<file path="config.mk">
export PLATFORM = ihp-sg13g2
export DESIGN_NAME = seg_scan_capture
export DESIGN_NICKNAME = d
export VERILOG_FILES = /design/src/rtl/seg15_pkg.sv /design/src/rtl/seg15_decode.sv /design/src/rtl/seg_scan_capture.sv
export SDC_FILE = /design/constraint.sdc
export NUM_CORES = 1
export LEC_CHECK = 0
export BUFFER_PORTS_ARGS = -buffer_cell sg13g2_buf_4
export CORE_MARGIN = 20
export CORE_UTILIZATION = 40
export DETAILED_ROUTE_END_ITERATION = 8
export GPL_TIMING_DRIVEN = 0
export HOLD_SLACK_MARGIN = 0.1
export PLACE_DENSITY_LB_ADDON = 0.05
export REMOVE_ABC_BUFFERS = 1
export SYNTH_ARGS = -nofsm -noshare
export SYNTH_HDL_FRONTEND = slang
export SYNTH_SLANG_ARGS = --single-unit
</file>
<file path="constraint.sdc">
create_clock -name clk -period 3.55 [get_ports clk]
set_input_delay 0.8875 -clock clk [delete_from_list [all_inputs] [get_ports clk]]
set_output_delay 0.8875 -clock clk [all_outputs]
set_load 0.02 [all_outputs]
</file>
<file path="src/rtl/seg15_pkg.sv">
// Shared 15-segment encoding and digit-select constants, used by the bcd_seg
// encoder and by the scan-capture decoder. Segments are active-low.
package seg15_pkg;

  localparam logic [14:0] SEG_0     = 15'h7FC0;
  localparam logic [14:0] SEG_1     = 15'h7FF9;
  localparam logic [14:0] SEG_2     = 15'h7DA4;
  localparam logic [14:0] SEG_3     = 15'h7DB0;
  localparam logic [14:0] SEG_4     = 15'h7D99;
  localparam logic [14:0] SEG_5     = 15'h7D92;
  localparam logic [14:0] SEG_6     = 15'h7D82;
  localparam logic [14:0] SEG_7     = 15'h7FF8;
  localparam logic [14:0] SEG_8     = 15'h7D80;
  localparam logic [14:0] SEG_9     = 15'h7D90;
  localparam logic [14:0] SEG_BLANK = 15'h7FFF;

  localparam logic [3:0] DIG_SEL0 = 4'b1110;
  localparam logic [3:0] DIG_SEL1 = 4'b1101;
  localparam logic [3:0] DIG_SEL2 = 4'b1011;
  localparam logic [3:0] DIG_SEL3 = 4'b0111;

  typedef struct packed {
    logic       one;  // exactly one digit enable is active
    logic [1:0] idx;  // index of that digit
  } dig_sel_t;

  function automatic dig_sel_t sel_decode(input logic [3:0] wh);
    dig_sel_t s;
    s = '{one: 1'b0, idx: 2'd0};
    case (wh)
      DIG_SEL0: s = '{one: 1'b1, idx: 2'd0};
      DIG_SEL1: s = '{one: 1'b1, idx: 2'd1};
      DIG_SEL2: s = '{one: 1'b1, idx: 2'd2};
      DIG_SEL3: s = '{one: 1'b1, idx: 2'd3};
      default:  s = '{one: 1'b0, idx: 2'd0};
    endcase
    return s;
  endfunction

endpackage

</file>
<file path="src/rtl/seg15_decode.sv">
// Combinational 15-segment to BCD decoder; flags numerals and the blank pattern.
module seg15_decode
  import seg15_pkg::*;
(
  input  logic [14:0] pattern,
  output logic [3:0]  bcd,
  output logic        is_num,
  output logic        is_blank
);

  always_comb begin
    // NOTE: every output gets a default first so no path leaves one unassigned (no latch).
    bcd      = 4'd0;
    is_num   = 1'b1;
    is_blank = 1'b0;
    case (pattern)
      SEG_0:     bcd = 4'd0;
      SEG_1:     bcd = 4'd1;
      SEG_2:     bcd = 4'd2;
      SEG_3:     bcd = 4'd3;
      SEG_4:     bcd = 4'd4;
      SEG_5:     bcd = 4'd5;
      SEG_6:     bcd = 4'd6;
      SEG_7:     bcd = 4'd7;
      SEG_8:     bcd = 4'd8;
      SEG_9:     bcd = 4'd9;
      SEG_BLANK: begin
        is_num   = 1'b0;
        is_blank = 1'b1;
      end
      default:   is_num = 1'b0;
    endcase
  end

endmodule

</file>
<file path="src/rtl/seg_scan_capture.sv">
// Receive-side monitor for the multiplexed 15-segment bus: filters scan
// transitions, decodes stable digits and rebuilds the 4-digit displayed value.
module seg_scan_capture
  import seg15_pkg::*;
#(
  parameter int STABLE_CYCLES = 4,
  parameter int TIMEOUT       = 1048576
) (
  input  logic        clk,
  input  logic        rst_n,
  input  logic [14:0] display,
  input  logic [3:0]  wh_light,
  input  logic        err_clr,
  output logic [3:0]  digit0,
  output logic [3:0]  digit1,
  output logic [3:0]  digit2,
  output logic [3:0]  digit3,
  output logic [3:0]  digit_valid,
  output logic [15:0] frame_value,
  output logic        frame_done,
  output logic [1:0]  err,
  output logic        stale
);

  localparam int              TW      = $clog2(TIMEOUT);
  localparam logic [7:0]      CNT_MAX = 8'(STABLE_CYCLES - 1);
  localparam logic [TW-1:0]   TO_MAX  = TW'(TIMEOUT - 1);

  logic [3:0]       samp_wh;
  logic [14:0]      samp_disp;
  logic [7:0]       stab_cnt;
  logic             captured;
  logic [3:0]       seen;
  logic [TW-1:0]    to_cnt;
  logic [3:0][3:0]  digit_q;

  logic [3:0]       bcd;
  logic             is_num;
  logic             is_blank;
  dig_sel_t         dsel;
  logic             same;
  logic             cap_fire;
  logic             cap_num;
  logic             cap_blank;
  logic             cap_bad;
  logic             cap_multi;
  logic             digit_hit;
  logic [3:0]       hit_mask;
  logic [3:0]       seen_nx;
  logic [3:0]       valid_nx;
  logic [3:0][3:0]  digits_nx;
  logic             frame_hit;

  seg15_decode u_decode (
    .pattern  (samp_disp),
    .bcd      (bcd),
    .is_num   (is_num),
    .is_blank (is_blank)
  );

  assign digit0 = digit_q[0];
  assign digit1 = digit_q[1];
  assign digit2 = digit_q[2];
  assign digit3 = digit_q[3];

  always_comb begin
    same      = ({wh_light, display} == {samp_wh, samp_disp});
    dsel      = sel_decode(samp_wh);
    cap_fire  = (stab_cnt == CNT_MAX) && !captured;
    cap_num   = cap_fire && dsel.one && is_num;
    cap_blank = cap_fire && dsel.one && is_blank;
    cap_bad   = cap_fire && dsel.one && !is_num && !is_blank;
    cap_multi = cap_fire && !dsel.one && (samp_wh != 4'hF);
    digit_hit = cap_num || cap_blank;
    hit_mask  = 4'b0001 << dsel.idx;

    digits_nx = digit_q;
    valid_nx  = digit_valid;
    seen_nx   = seen;
    // Timeout invalidates everything; a capture in the same cycle still lands.
    if (to_cnt == TO_MAX) valid_nx = 4'h0;
    if (cap_num) begin
      digits_nx[dsel.idx] = bcd;
      valid_nx[dsel.idx]  = 1'b1;
      seen_nx             = seen | hit_mask;
    end
    if (cap_blank) begin
      valid_nx[dsel.idx] = 1'b0;
      seen_nx            = seen | hit_mask;
    end
    frame_hit = (seen_nx == 4'hF);
  end

  always_ff @(posedge clk or negedge rst_n) begin
    if (!rst_n) begin
      samp_wh     <= 4'hF;
      samp_disp   <= 15'h7FFF;
      stab_cnt    <= 8'd0;
      captured    <= 1'b0;
      seen        <= 4'h0;
      to_cnt      <= '0;
      digit_q     <= '0;
      digit_valid <= 4'h0;
      frame_value <= 16'h0000;
      frame_done  <= 1'b0;
      err         <= 2'b00;
      stale       <= 1'b0;
    end else begin
      // NOTE: non-blocking assignments so every register sees pre-edge values.
      samp_wh   <= wh_light;
      samp_disp <= display;
      if (same) begin
        stab_cnt <= (stab_cnt == CNT_MAX) ? stab_cnt : stab_cnt + 8'd1;
        captured <= captured | cap_fire;
      end else begin
        stab_cnt <= 8'd0;
        captured <= 1'b0;
      end

      digit_q     <= digits_nx;
      digit_valid <= valid_nx;

      if (frame_hit) begin
        frame_done  <= 1'b1;
        frame_value <= digits_nx;
        seen        <= 4'h0;
      end else begin
        frame_done  <= 1'b0;
        seen        <= seen_nx;
      end

      // Set beats clear when both happen in one cycle.
      err <= (err & {2{~err_clr}}) | {cap_multi, cap_bad};

      if (digit_hit) begin
        to_cnt <= '0;
        stale  <= 1'b0;
      end else if (to_cnt != TO_MAX) begin
        to_cnt <= to_cnt + TW'(1);
      end else begin
        stale  <= 1'b1;
      end
    end
  end

endmodule

</file>
; ---- Yosys cells after proc, flatten, opt, wreduce, memory -nomap -nowiden
; Index checks and enable logic that the tools add are counted.
[op_classes]
n_lt_le_gt_ge = 2
reduce_logical = 16
shift = 1
muxes = 24
n_bitwise = 8
addsub = 2
eq_ne = 23
[op_table]
columns = op, count
row1 = "== test 15 bit, second input constant", 11
row2 = 2-to-1 mux 20 bit, 2
row3 = one-hot mux 4 bit (9 select lines), 1
row4 = 2-to-1 mux 4 bit, 7
row5 = "adder 20 x 1 -> 20 bit, second input constant", 1
row6 = "== test 20 bit, second input constant", 1
row7 = "!= test 20 bit, second input constant", 1
row8 = == test 19 bit, 1
row9 = bitwise mux 16 bit, 1
row10 = "== test 4 bit, second input constant", 4
row11 = 2-to-1 mux 16 bit, 1
row12 = 2-to-1 mux 8 bit, 2
row13 = one-hot mux 3 bit (4 select lines), 1
row14 = OR reduction 10 bit, 1
row15 = logical AND 1 bit, 9
row16 = "adder 8 x 1 -> 8 bit, second input constant", 1
row17 = demux 4 bit (select 2 bit), 1
row18 = "== test 8 x 2 -> 1 bit, second input constant", 1
row19 = OR 4 bit, 2
row20 = 2-to-1 mux 1 bit, 7
row21 = bitwise AND 4 bit, 1
row22 = "== test 4 x 3 -> 1 bit, second input constant", 1
row23 = logical NOT 1 bit, 4
row24 = "!= test 2 bit, second input constant", 2
row25 = other kinds (12), 12
[word_totals]
in_bits = 22
out_inout_bits = 40
regBits = 92
word_cells = 91

; ---- Logic depth before layout (Yosys ltp)
; Gate-level depths: netlist (run 1).
[depth]
depth_word = 10
mapped_depth = 11
mapped_depth_nobuf = 7

; ---- Hierarchy
; Synthesis (run 1) repeated with hierarchy kept, for this count alone.
[hier_totals]
cells_unflattened = 409
area_unflattened_um2 = 7821.7
[modules_own_cells]
columns = mod, area_each_um2, cells_each, instances, seq_area_each_um2
row1 = seg_scan_capture, 7380.9, 363, 1, 4507.0
row2 = seg15_decode, 440.8, 46, 1, 0.0

; ---- Least setup slack after synthesis (run 1)
; No wires, ideal clock.
[synth_timing]
kind = input-to-reg
start = in display[3]
end = reg captured
required_time_ns = 3.428
path_buffers = 1
path_stages = 6
path_slack_ns = 1.865
setup_ns = 0.122
t_arrival_ns = 1.563
path_cell_list = xor2_1 nand4_1 nor4_1 nand4_1 buf_1 nor2_1
[synth_via]
elab_chain_cells = 2
[synth_lines]
columns = element, line
row1 = "start, declared", seg_scan_capture.sv:11  ; input logic [14:0] display,
row2 = == test 19 bit, seg_scan_capture.sv:67  ; same = ({wh_light, display} == {samp_wh, samp_disp});
row3 = 2-to-1 mux 1 bit, seg_scan_capture.sv:112  ; if (same) begin
row4 = "end signal, assigned", seg_scan_capture.sv:114  ; captured <= captured | cap_fire;
row5 = "end, declared", seg_scan_capture.sv:32  ; logic captured;
; No other way between the ends.
; A chain may end at the register's enable or synchronous reset.

; ---- Worst setup path after layout (run 1)
[layout_timing]
start = reg samp_disp[0]
end = reg frame_value[2]
[layout_via]
elab_chain_cells = 7
word_cells_on_any_way = 22
classes_between = eq/ne: 12 / mux: 7 / reduce/logical: 3
[layout_lines]
columns = element, line
row1 = "start, declared", seg_scan_capture.sv:30  ; logic [14:0] samp_disp;
row2 = "start signal, assigned", seg_scan_capture.sv:111  ; samp_disp <= display;
row3 = == test 15 bit, seg15_decode.sv:16  ; case (pattern)
row4 = OR reduction 10 bit (no source line), -
row5 = 2-to-1 mux 1 bit, seg15_decode.sv:16
row6 = logical AND 1 bit, seg_scan_capture.sv:70  ; cap_num = cap_fire && dsel.one && is_num;
row7 = 2-to-1 mux 4 bit, seg_scan_capture.sv:82  ; if (cap_num) begin
row8 = 2-to-1 mux 4 bit, seg_scan_capture.sv:87  ; if (cap_blank) begin
row9 = == test 4 bit, seg_scan_capture.sv:91  ; frame_hit = (seen_nx == 4'hF);
row10 = "end signal, assigned", seg_scan_capture.sv:125  ; frame_value <= digits_nx;
row11 = "end, declared", seg_scan_capture.sv:19  ; output logic [15:0] frame_value,
; Parallel ways exist; a longest one is shown, timed or not.

==> flow_results.org, run 1 <==
** Setup path
- Measured in cells, the most critical reg-to-reg path has a length of 11.
- STA puts the critical path data required time at 3.77 ns.
- The worst setup path is captured at a register.
- Type of the worst setup path :: reg -> reg
- Worst-path maximum fanout :: 8
- Arrival time reported for the critical path endpoint :: 2.58 ns
- Critical R2R Capture :: frame_value[2]
- In this run the critical register-to-register path is launched from samp_disp[0].
- Type of origin of the critical path :: register
- Register-to-register path setup slack :: 1.19 ns

** STA
- Once routing completed, OpenROAD measured the worst setup slack at 1.188 ns.
- Setup repair after global routing left no endpoint under its margin.
- For this run, the top clock speed supported by timing is about 420 MHz.
- Crit path time final :: 2.362 ns
- Of the available clock period, the critical path in the final layout requires 0.6653.
- Final Skew :: about 0.0034 ns
- For the final routed database, the setup TNS stands at 0 ns.
- The max-fanout violation count came to 1.
- Number of pins exceeding their max-slew limit in the final report :: 0
- Fin. Hold Viols :: 0
- For the pin with the worst max-slew slack, the measured transition is 0.3311 ns.
- Count of final setup violators :: 0
- Relative slew margins :: 0.8679

** Floorplanning
- Floorplan Core Area :: 18810 µm²
- Number of tapcells :: 0
- DIE AREA :: 31970 µm²
- The die is 178.8 µm wide.
- In this run the core area contains 36 standard-cell rows.
- For this configuration, the core starts out at a cell density of 0.4097.
- 62 I/O pins were placed.
- Y dimension of the die :: between 150 and 200 µm

** Clock tree
- CTS Hold Buffers Added :: 0
- TritonCTS built the clock tree.
- Number of post-CTS setup repair buffers :: 0
- After clock tree synthesis, the repair step resized 0 gates.
- Clock-pin slew of the registers on the worst-case setup and hold paths :: 0.04 ns
- Maximum buffer depth of the clock tree :: 2
- The cell sitting at the root of the clock tree is a sg13g2_buf_4.
- Number of clock buffers inserted by TritonCTS :: 17
- Clock insertion delay at the later pin of the skew report :: 0.33 ns
- CTS sink count :: approximately 90
- The H-tree generated during clock tree synthesis spans 4 levels.

** Route
- Routed length on Metal2 :: 7386 µm
- Drt first pass iters :: 4
- Detailed routing placed a total of roughly 62 µm of wire on Metal4.
- After the first detailed-routing iteration, the DRC count stood at 107.
- Via/cell ratio :: 6.101
- Via Count :: just over 3k
- The final layout contains routed wiring with a total length of 13720 µm.
- Detailed routing placed a total of 6273 µm of wire on Metal3.
- Final antenna-violating net count :: 0
- After detailed routing, the average wire length per cell comes to 27.23 µm.
- Number of remaining DRC errors :: 0

** Pwr
- Worst ir drop on vdd :: 2641 µV
- Switching share of power :: 0.1458
- For this design the total switching power over the nets is a little over 0.3 mW.
- Proportion of power drawn by combinational gates :: 0.029
- The share of total power dissipated in sequential elements is 0.679.
- In this run the static leakage power is between 600 and 700 nW.
- Power consumption :: 2.073 mW
- Pwr Density :: 228.2 nW/µm²
- The internal portion of the total power is between 1.5 and 2 mW.
- Clock group share of total power :: 0.292

** Global routing
- Across every metal layer, demand over resource in global routing totals 0.06183.
- Vias in the first global route :: 3389
- Largest net degree at the start of global routing :: 17
- The first global-routing pass estimated roughly 22000 µm of wire.
- The total overflow left after global routing is 0.
- Number of antenna violations at the first check in global routing :: 0

** Yosys
- Average cell area after synthesis :: 19.08 µm²
- Synth Register Bits :: a little over 90
- Yosys attributes the largest share of cell area to sg13g2_dfrbpq_1 58%, sg13g2_xor2_1 5.3%, sg13g2_mux2_1 3.8%.
- Most used flip-flop cell after synthesis :: sg13g2_dfrbpq_1
- The compound-cell area share of the yosys netlist was 0.1024.
- Measured against the total synthesized area, the mux share comes to 0.03767.
- Of the post-synthesis cell area, the dominant cell type holds 0.5848.
- Cell Area, Synth :: 7708 µm²
- After synthesis, the netlist uses 32 different library cells.
- Number of warnings issued by yosys :: 1
- Counting every instance in the synthesized netlist gives 404.
- Of the synthesized area, sequential elements account for 0.5848.
- sg13g2_dfrbpq_1 is the most common cell in the netlist.
- Share of the synthesized netlist area taken by xor and xnor gates :: 0.07345
- Largest family of logic cells by synthesized area :: simple AND/OR/NAND/NOR gates
- Summed over all instances, the cell type with the most area after synthesis is sg13g2_dfrbpq_1.
- Of the total synthesized cell area, the portion taken by AND, OR, NAND and NOR gates is 0.1568.
- The commonest cells after synthesis are 92 x sg13g2_dfrbpq_1, 35 x sg13g2_inv_1, 34 x sg13g2_nor2_1.

** Placed design
- Weighted congestion reported at the end of routability-driven placement :: 0.5209
- Final HPWL from detailed placement :: 10530 µm
- Port buffering added 61 buffers.
- Post-place setup slack :: 1.169 ns

** Worst hold path
- Launch instance of the worst min-delay path :: err[0]
- Kind of path behind the tightest hold check :: reg -> reg
- The worst hold path terminates at err[0].
- Along the worst hold path, the cell count comes to 2.

** Final layout
- Core Util, Final :: 0.4828
- Diodes inserted :: 0
- The filler cells instantiated in the layout total 1100.
- The net count of the finished layout is 524.
- In the final layout, the share of cells above drive strength 1 is 0.1607.
- Relative to the synthesized area, the layout overhead comes to 17.84%.

** Run status
- Run status :: finished, violations left
- Failing checks :: max-fanout violations

** Flow run
- Number of maximum-capacitance violations :: 0
==> cells by family (layout without fill, tap and decap cells) <==
group | count (synthesis) | after routing
compound gates | 76 | 76
xor+xnor | 39 | 39
buf+inv | 49 | 149
flops | 92 | 92
mux | 16 | 16
simple gates | 132 | 132
==> metal layers <==
layer	vias to the layer above	global-route usage	share of wire
Metal1	1650	-	-
Metal2	1411	0.1508	0.54
Metal3	14	0.1019	0.46
Metal4	0	0	0.0045
Metal5	-	0	0
==> sequential cells by signal, indices dropped and copies added, names as in the netlist <==
signal,flops
stale,1
digit3,4
frame_value,16
samp_wh,4
stab_cnt,8
frame_done,1
err,2
seen,4
captured,1
to_cnt,20
digit1,4
digit_valid,4
samp_disp,15
digit2,4
digit0,4
==> per-stage QoR <==
stage	cells	hold slack (ns)	area, µm²
floorplan	390	0.2677	7552
global placement	451	0.2797	8437
detailed placement	483	0.2875	8669
CTS	504	0.2995	9083
global route	504	0.3144	9083
finish	504	0.2924	9083
==> critical path, stage by stage, from the launching register on <==
cell             delay [ns]
sg13g2_dfrbpq_1        0.17
sg13g2_buf_1           0.11
sg13g2_buf_1           0.16
sg13g2_nand2_1         0.12
sg13g2_nor4_1          0.07
sg13g2_a221oi_1        0.31
sg13g2_a21oi_1         0.28
sg13g2_a21oi_1         0.16
sg13g2_or3_1           0.18
sg13g2_buf_1           0.20
sg13g2_buf_1           0.27
sg13g2_mux2_1          0.22
==> cell usage in the layout (no fill, tap or decap), types with 5 or more instances in the layout <==
| cell type | Yosys | routed |
|---|---|---|
| sg13g2_nor2b_1 | 10 | 10 |
| sg13g2_nor4_1 | 7 | 7 |
| sg13g2_buf_1 | 6 | 32 |
| sg13g2_nand3b_1 | 5 | 5 |
| sg13g2_xnor2_1 | 11 | 11 |
| sg13g2_nor3_1 | 5 | 5 |
| sg13g2_dfrbpq_1 | 92 | 92 |
| sg13g2_nand4_1 | 9 | 9 |
| sg13g2_o21ai_1 | 17 | 17 |
| sg13g2_nand3_1 | 8 | 8 |
| sg13g2_inv_1 | 35 | 39 |
| sg13g2_a22oi_1 | 11 | 11 |
| sg13g2_xor2_1 | 28 | 28 |
| sg13g2_nor2_1 | 34 | 34 |
| sg13g2_and2_1 | 9 | 9 |
| sg13g2_nand2_1 | 22 | 22 |
| sg13g2_buf_4 | 2 | 62 |
| sg13g2_buf_8 | 2 | 16 |
| sg13g2_mux2_1 | 16 | 16 |
| sg13g2_a21oi_1 | 28 | 28 |
| sg13g2_a21o_1 | 16 | 16 |
| sg13g2_nand2b_1 | 7 | 7 |
==> power by group through the flow <==
stage	Clock (mW)	Combinational [mW]	Sequential, mW
after floorplan	0	0.0220	1.42
after global placement	0	0.0537	1.42
after detailed placement	0	0.0618	1.42
after CTS	0.622	0.0622	1.41
after global routing	0.661	0.0684	1.41
final	0.605	0.0610	1.41
==> worst max-delay path by stage <==
stage	start	to	slack [ns]	cells after the start
floorplan	to_cnt[1]	digit_valid[0]	1.55	7
global placement	to_cnt[0]	digit_valid[0]	0.93	7
detailed placement	samp_disp[0]	frame_value[6]	1.17	11
CTS	samp_disp[0]	frame_value[2]	1.15	11
global route	samp_disp[0]	frame_value[2]	0.96	11
finish	samp_disp[0]	frame_value[2]	1.19	11
==> cell type report <==
type / instances / area [µm²] / share of cell area
clock buffers: 17 / 391.9 / 0.04315
clock inverters: 4 / 21.77 / 0.002397
inverters: 35 / 190.5 / 0.02097
multi-input cells: 263 / 2854 / 0.3142
flip-flops and latches: 92 / 4507 / 0.4962
repair buffers: 93 / 1118 / 0.1231
No activity file was read; power rests on OpenSTA's default activity.
==> inputs of run 2 (changes only) <==
==> constraint.sdc (replaced) <==
create_clock -name clk -period 2.3 [get_ports clk]
set_input_delay 0.575 -clock clk [delete_from_list [all_inputs] [get_ports clk]]
set_output_delay 0.575 -clock clk [all_outputs]
set_load 0.02 [all_outputs]
==> run 2 against run 1 <==
  * The run still ends with max-fanout violations unresolved
  * Maximum frequency grew 13%
  * First-iteration DRC count shrank 6.5%
  * Count of clock-buffer cells in the layout is the same
  * Wire length shrank 0.14%
  * Global-route usage is essentially flat
  * Sequential share of layout area shrank 0.089 points
  * Register-to-register slack lost 0.98 ns
  * Final cell count grew 0.20%
  * Sequential power grew 54%
  * Final area grew 0.18%
  * Hold slack is essentially flat
  * Critical endpoint unchanged
==> flow_results.org, run 2 (synthesis gave the netlist of run 1 again) <==
** Clock tree
- CTS Hold Buffers Added :: 0
- Root cell of the clock tree :: sg13g2_buf_4
- Clock insertion delay at the later pin of the skew report :: between 0.3 and 0.4 ns
- Maximum buffer depth of the clock tree :: 2
- Number of clock buffers inserted by TritonCTS :: 17
- CTS built an H-tree with a depth of 4.
- Clock-pin slew of the registers on the worst-case setup and hold paths :: roughly 0.040 ns
- CTS sink count :: 92
- CTS tree :: done

** Setup path
- The number of buffers and inverters on the critical path is 4.
- Crit path cell chain :: buf_1, buf_1, nand2_1, nor4_1, a221oi_1, a21oi_2, a21oi_1, or3_1, buf_2, buf_2, mux2_1
- Data on the critical path arrives at its endpoint at 2.31 ns.
- Worst-path maximum fanout :: 8
- Worst path top cell family by delay :: buffers and inverters
- For the worst setup path, the data required time is 2.52 ns.
- Type of origin of the critical path :: register
- The most critical setup path has its startpoint at samp_disp[0].
- The worst register-to-register path ends at frame_value[2].
- Counting cells, the worst reg-to-reg path comes to 11.
- In this design, the stage delay of the slowest critical-path cell is 0.23 ns.
- Register-to-register path setup slack :: 0.20 ns
- Critical Path Sink Type :: register
- Type of the worst setup path :: reg -> reg
- Worst reg2reg startpoint :: samp_disp[0]
- Slowest CP cell :: sg13g2_or3_1

** Floorplanning
- The flow inserted 0 tap cells.
- The floorplan step defined a core boundary enclosing between 15000 and 20000 µm².
- From bottom edge to top edge, the die measures 178.8 µm.
- Cell row count :: 36
- Die Span X :: 178.8 µm
- I/O pin count :: 62
- DIE AREA :: 31970 µm²
- The initial utilization of the core area, before any placement, comes to 0.4097.

** Placed design
- Placed cell area :: ~8700 µm²
- Before CTS, the worst setup slack after placement is -0.08147 ns.
- At the end of routability-driven placement, the weighted congestion stood at 0.5209.
- Instance count after placement with tap cells included :: 483
- IO Port Bufs :: 61
- Final HPWL from detailed placement :: 10530 µm

** Final layout
- The count of cells in the finished layout, fillers not included, comes to about 510.
- After routing the design area is 9099 µm².
- More flip-flops sit in one register than any other, and that register is to_cnt.
- The final layout contains around 530 nets.
- Largest register FFs :: 20
- Relative to the synthesized area, the layout overhead comes to 18.06%.
- In the final layout, the registers with the most flip-flops are to_cnt x20, frame_value x16, samp_disp x15.
- Once layout is complete, the utilization of the core stands at 0.4837.
- In the final layout, the share of cells above drive strength 1 is 0.1663.
- Leaving out fill and tap cells, the most frequent cell in the layout is sg13g2_dfrbpq_1.
- The number of antenna diodes in the final layout is 0.
- Commonest cells after routing, fill and taps aside :: 92 x sg13g2_dfrbpq_1, 62 x sg13g2_buf_4, 39 x sg13g2_inv_1

** Global routing
- GRT Resource Usage Total :: 0.06189
- Wire length of the first global-routing pass :: 22050 µm
- The number of antenna violations at the first check in global routing came to 0.
- The number of global-route vias before repair is 3397.
- After global routing the overflow that remains totals 0.
- Largest net degree at the start of global routing :: 17

** Pwr
- Summed over all cells, the static leakage comes to 655.6 nW.
- Worst ir drop on vdd :: 4074 µV
- Power consumption :: about 3.2 mW
- Pwr Density :: 351.4 nW/µm²

** STA
- RSZ-0062 raised after global routing :: no
- Count of final setup violators :: 0
- Relative slew margins :: 0.8777
- Highest Clock Rate :: between 400 and 500 MHz
- Number of pins exceeding their max-slew limit in the final report :: 0
- The max-fanout violation count was 1.
- Final Cycle Share :: 0.9116
- After routing, the total negative slack on setup checks comes to 0 ns.
- Between clock sinks in the finished design, the worst skew comes to 0.003139 ns.
- For the finished layout, the period the worst path requires is ~2.1 ns.
- For the pin with the worst max-slew slack, the measured transition is 0.3065 ns.
- Worst Slack Setup Final :: 0.2034 ns
- The final-report hold violation count is 0.
- Hold timing on the final database bottoms out at a slack of 0.2929 ns.

** Route
- The first detailed-routing pass took 4 iterations.
- After detailed routing, the number of remaining DRC violations is 0.
- After the first detailed-routing iteration, the DRC count stood at 100.
- Final antenna-violating net count :: 0
- After detailed routing, the number of vias per cell comes to 6.123.
- Overall routed net length :: around 14000 µm
- The final route contains approximately 3.1k vias.
- Routed len/inst :: 27.13 µm

** Worst hold path
- Hold path cells :: 2
- In this run the worst hold path is classified as reg -> reg.
- In this run the most critical hold path is launched from err[0].
- Worst hold path endpoint :: err[0]

** Run status
- Failing checks :: max-fanout violations
- The run finished, with violations left.

** Flow run
- Max-cap violations in this run came to 0.
[run 2: cell types whose count changed in the layout (fill, tap and decap cells not counted)]
cell            previous run  this run
sg13g2_a21oi_1            28        27
sg13g2_a21oi_2             1         2
sg13g2_buf_1              32        31
sg13g2_buf_2               0         2
[run 2: how the worst max path moves through the flow]
stage	end	slack, ns	cells after the start
after floorplan	digit_valid[0]	0.30	7
after global placement	digit_valid[0]	-0.32	7
after detailed placement	frame_value[6]	-0.08	11
after CTS	frame_value[2]	0.07	11
after global routing	frame_value[2]	0.02	11
final	frame_value[2]	0.20	11
[run 2: per-layer routing]
layer,wire (µm),GRT usage
Metal2,7334,0.1509
Metal3,6281,0.1020
Metal4,87,0
Metal5,0,0
[run 2: repair_timing]
action                                  CTS  global route
resized for setup                         1             2
pin swaps                                 1             1
setup buffers                             1             0
endpoints found under the setup margin   12            13
[run 2: area by class of cell]
type	count	area (µm²)
clock inverter	4	21.77
multi-input combinational	263	2859
clock buffer	17	391.9
inverter	35	190.5
fill	1102	9712
timing repair buffer	94	1129
sequential	92	4507
[run 2: power breakdown]
group,switching [mW],internal [mW]
sequential,0.0125,2.16
clock,0.402,0.530
combinational,0.0500,0.0440
total,0.465,2.73
[run 2: worst min-delay path: stages (launching register included)]
cell,delay (ns)
sg13g2_dfrbpq_1,0.18
sg13g2_nand2b_1,0.04
sg13g2_o21ai_1,0.04
==> inputs of run 3 (changes only) <==
--- a/config.mk
+++ b/config.mk
@@ -6,7 +6,8 @@
 export NUM_CORES = 1
 export LEC_CHECK = 0
 export BUFFER_PORTS_ARGS = -buffer_cell sg13g2_buf_4
-export CORE_MARGIN = 20
+export CORE_ASPECT_RATIO = 1.5
+export CORE_MARGIN = 18
 export CORE_UTILIZATION = 40
 export DETAILED_ROUTE_END_ITERATION = 8
 export GPL_TIMING_DRIVEN = 0
==> run 3 against run 2 <==
  * The run still ends with max-fanout violations unresolved
  * Total power increased by 19%
  * Setup slack improved by 0.097 ns
  * Core utilization increased by 2.0 points
  * Count of clock-buffer cells in the layout unchanged
  * Final area increased by 3.8%
  * Critical path depth decreased by 1
==> flow_results.org, run 3 (synthesis gave the netlist of run 1 again) <==
** Run status
- Run status :: finished, violations left
- Failing checks :: max-fanout violations

** Clock tree
- Root cell of the clock tree :: sg13g2_buf_8
- CTS Hold Buffers Added :: 0
- Clock latency on the worst-skew pair, taken at its later pin, is 0.30 ns.
- TritonCTS built the clock tree.
- Clock H-tree levels :: 4
- After clock tree synthesis, the clock-pin slew on the worst setup and hold paths is 0.03 ns.
- Maximum buffer depth of the clock tree :: 2
- The number of clock buffers added by TritonCTS is 17.
- The clock drives 92 sinks.

** Final layout
- The library cells used most frequently in the layout, excluding fill and tap cells, are 92 x sg13g2_dfrbpq_1, 62 x sg13g2_buf_4, 39 x sg13g2_inv_1.
- Of the cells placed in the final design, the portion with a size suffix greater than 1 is 0.1650.
- FF/Latch Area :: around 4500 µm²
- Multi-input gate area in the final layout :: about 2900 µm²
- Largest register by flop count :: to_cnt
- Leaving out fill and tap cells, the most frequent cell in the layout is sg13g2_dfrbpq_1.
- Largest register FFs :: 20
- After the last flow step, the layout net total stands at between 500 and 600.
- The largest registers in the layout are to_cnt x20, frame_value x16, samp_disp x15.
- Once layout is complete, the utilization of the core stands at 0.5035.
- Layout filler cell count :: 1064
- From synthesis to final layout, the design area changed by 22.55%.
- The repair_antennas step left the layout with diodes totalling 0.

** Flow run
- Number of maximum-capacitance violations :: 0

** STA
- The worst path needs between 1.5 and 2 ns of the cycle, external delays included.
- Pins over their fanout limit :: 1
- Timing would allow up to ~500 MHz.
- Measured against its own limit, the worst slew margin works out to 0.8601.
- The clock arrives with 0.004679 ns of skew.
- Setup repair after global routing left no endpoint under its margin.
- Setup violations remaining at the end of the flow were counted as 0.
- The final-report max-slew violation count is 0.
- Worst-Margin Slew :: 0.3509 ns
- Adding up every negative setup slack in the final design gives 0 ns.
- The final-report hold violation count is 0.
- Final Cycle Share :: 0.8692

** Setup path
- Data arrives at the worst endpoint at roughly 2.2 ns.
- WP data required :: 2.48 ns
- In this run the register-to-register setup slack is about 0.3 ns.
- CP Launch Point :: samp_disp[0]
- Critical Path Sink Type :: register
- Critical R2R Capture :: frame_value[10]
- Walking the worst path, the cells encountered are buf_1, buf_1, nand2_1, nor4_1, a221oi_1, a21oi_2, a21oi_1, or3_1, buf_1, mux2_1.
- Type of the worst setup path :: reg -> reg
- In this run the critical register-to-register path is launched from samp_disp[0].
- Most Frequent Cell on Critical Path :: sg13g2_buf_1
- The slowest stage of the critical path is the sg13g2_a221oi_1 cell.
- Worst-path maximum fanout :: 8
- STA classifies the critical path startpoint as a register.
- Worst-case reg-to-reg path depth :: 10
- Biggest cell delay along the critical path :: between 0.3 and 0.4 ns

** Pwr
- Power consumption :: 3.797 mW
- Pwr Density :: 401.9 nW/µm²
- Leakage power total :: approximately 640 nW
- Worst ir drop on vdd :: 12170 µV

** Global routing
- For this run, the total global-route usage over all layers was measured as 0.06497.
- Entering global routing, the biggest net connects 17 pins.
- The first global-routing pass estimated 21860 µm of wire.
- Global routing finished with a remaining overflow of 0.
- Vias in the first global route :: ~3.3k
- The number of antenna violations at the first check in global routing was 0.

** Floorplanning
- The initial utilization of the core area, before any placement, comes to 0.4108.
- In this run the horizontal extent of the chip is 149.3 µm.
- Cell row count :: 44
- The core region is 18760 µm².
- In this run the count of I/O pins placed on the die edge is just over 60.
- The die is 206.0 µm tall.
- The die covers 30770 µm².
- Number of tapcells :: 0

** Worst hold path
- Kind of path behind the tightest hold check :: reg -> reg
- Hold path cells :: 2
- Launch instance of the worst min-delay path :: seen[0]
- Worst hold path endpoint :: seen[0]

** Route
- The first detailed-routing pass ran for 4 iterations.
- DRC violation total after the first TritonRoute iteration :: 113
- Final antenna-violating net count :: 0
- Via Count :: 3094
- Overall routed net length :: 13850 µm
- Routed len/inst :: 27.53 µm
- Via/cell ratio :: 6.151
- Number of remaining DRC errors :: 0

** Placed design
- In this run the tool buffered the top-level ports with 61 buffer cells.
- Final HPWL from detailed placement :: 10800 µm
- Weighted congestion reported at the end of routability-driven placement :: 0.4825
-- run 3: cell count changes in the layout (fill, tap and decap cells not counted) --
cell,previous run,this run
sg13g2_buf_16,0,16
sg13g2_buf_8,16,1
sg13g2_buf_2,2,0
sg13g2_buf_1,31,30
-- run 3: repair_timing --
action                                  CTS  global route
endpoints found under the setup margin    0            22
setup buffers                             0             2
gates resized for setup                   0             1
endpoints found under the hold margin     0             0
-- run 3: power breakdown --
group / internal, mW / switching [mW] / total, mW
clock: 1.05 / 0.482 / 1.53
combinational: 0.0432 / 0.0506 / 0.0939
sequential: 2.16 / 0.0124 / 2.18
total: 3.25 / 0.545 / 3.80
-- run 3: metrics by stage --
stage                     setup slack [ns]  cell area [µm²]  cells  hold slack, ns
after floorplan                     0.3010             7552    390          0.2677
after global placement             -0.3314             8437    451          0.2815
after global routing               0.08589             9446    503          0.3144
final                               0.3008             9446    503          0.2943
after CTS                           0.1245             9419    501          0.2969
after detailed placement            0.1372             8647    480          0.2886
-- run 3: worst max-delay path by stage --
stage,end,cells past startpoint
after floorplan,digit_valid[0],7
after global placement,digit_valid[1],7
after CTS,to_cnt[15],8
final,frame_value[10],10
after detailed placement,to_cnt[15],8
after global routing,frame_value[10],10
-- run 3: final cells by class --
class | instances | area share
Inverter | 35 | 0.02017
Clock buffer | 17 | 0.07933
Multi-Input combinational cell | 263 | 0.3027
Clock inverter | 4 | 0.002305
Timing Repair Buffer | 92 | 0.1183
Sequential cell | 92 | 0.4771
-- run 3: critical path: cells and delay by family, from the launching register on --
family | cells | cell delay [ns]
compound gates | 3 | 0.68
buf+inv | 3 | 0.51
simple gates | 3 | 0.32
mux | 1 | 0.21
flops | 1 | 0.16
-- run 3: routing by layer --
layer / wire length, µm / GRT usage / vias up / share of wire
Metal1: - / - / 1646 / -
Metal2: 7758 / 0.1695 / 1389 / 0.56
Metal3: 5778 / 0.09790 / 59 / 0.42
Metal4: 313 / 0 / 0 / 0.023
Metal5: 0 / 0 / - / 0
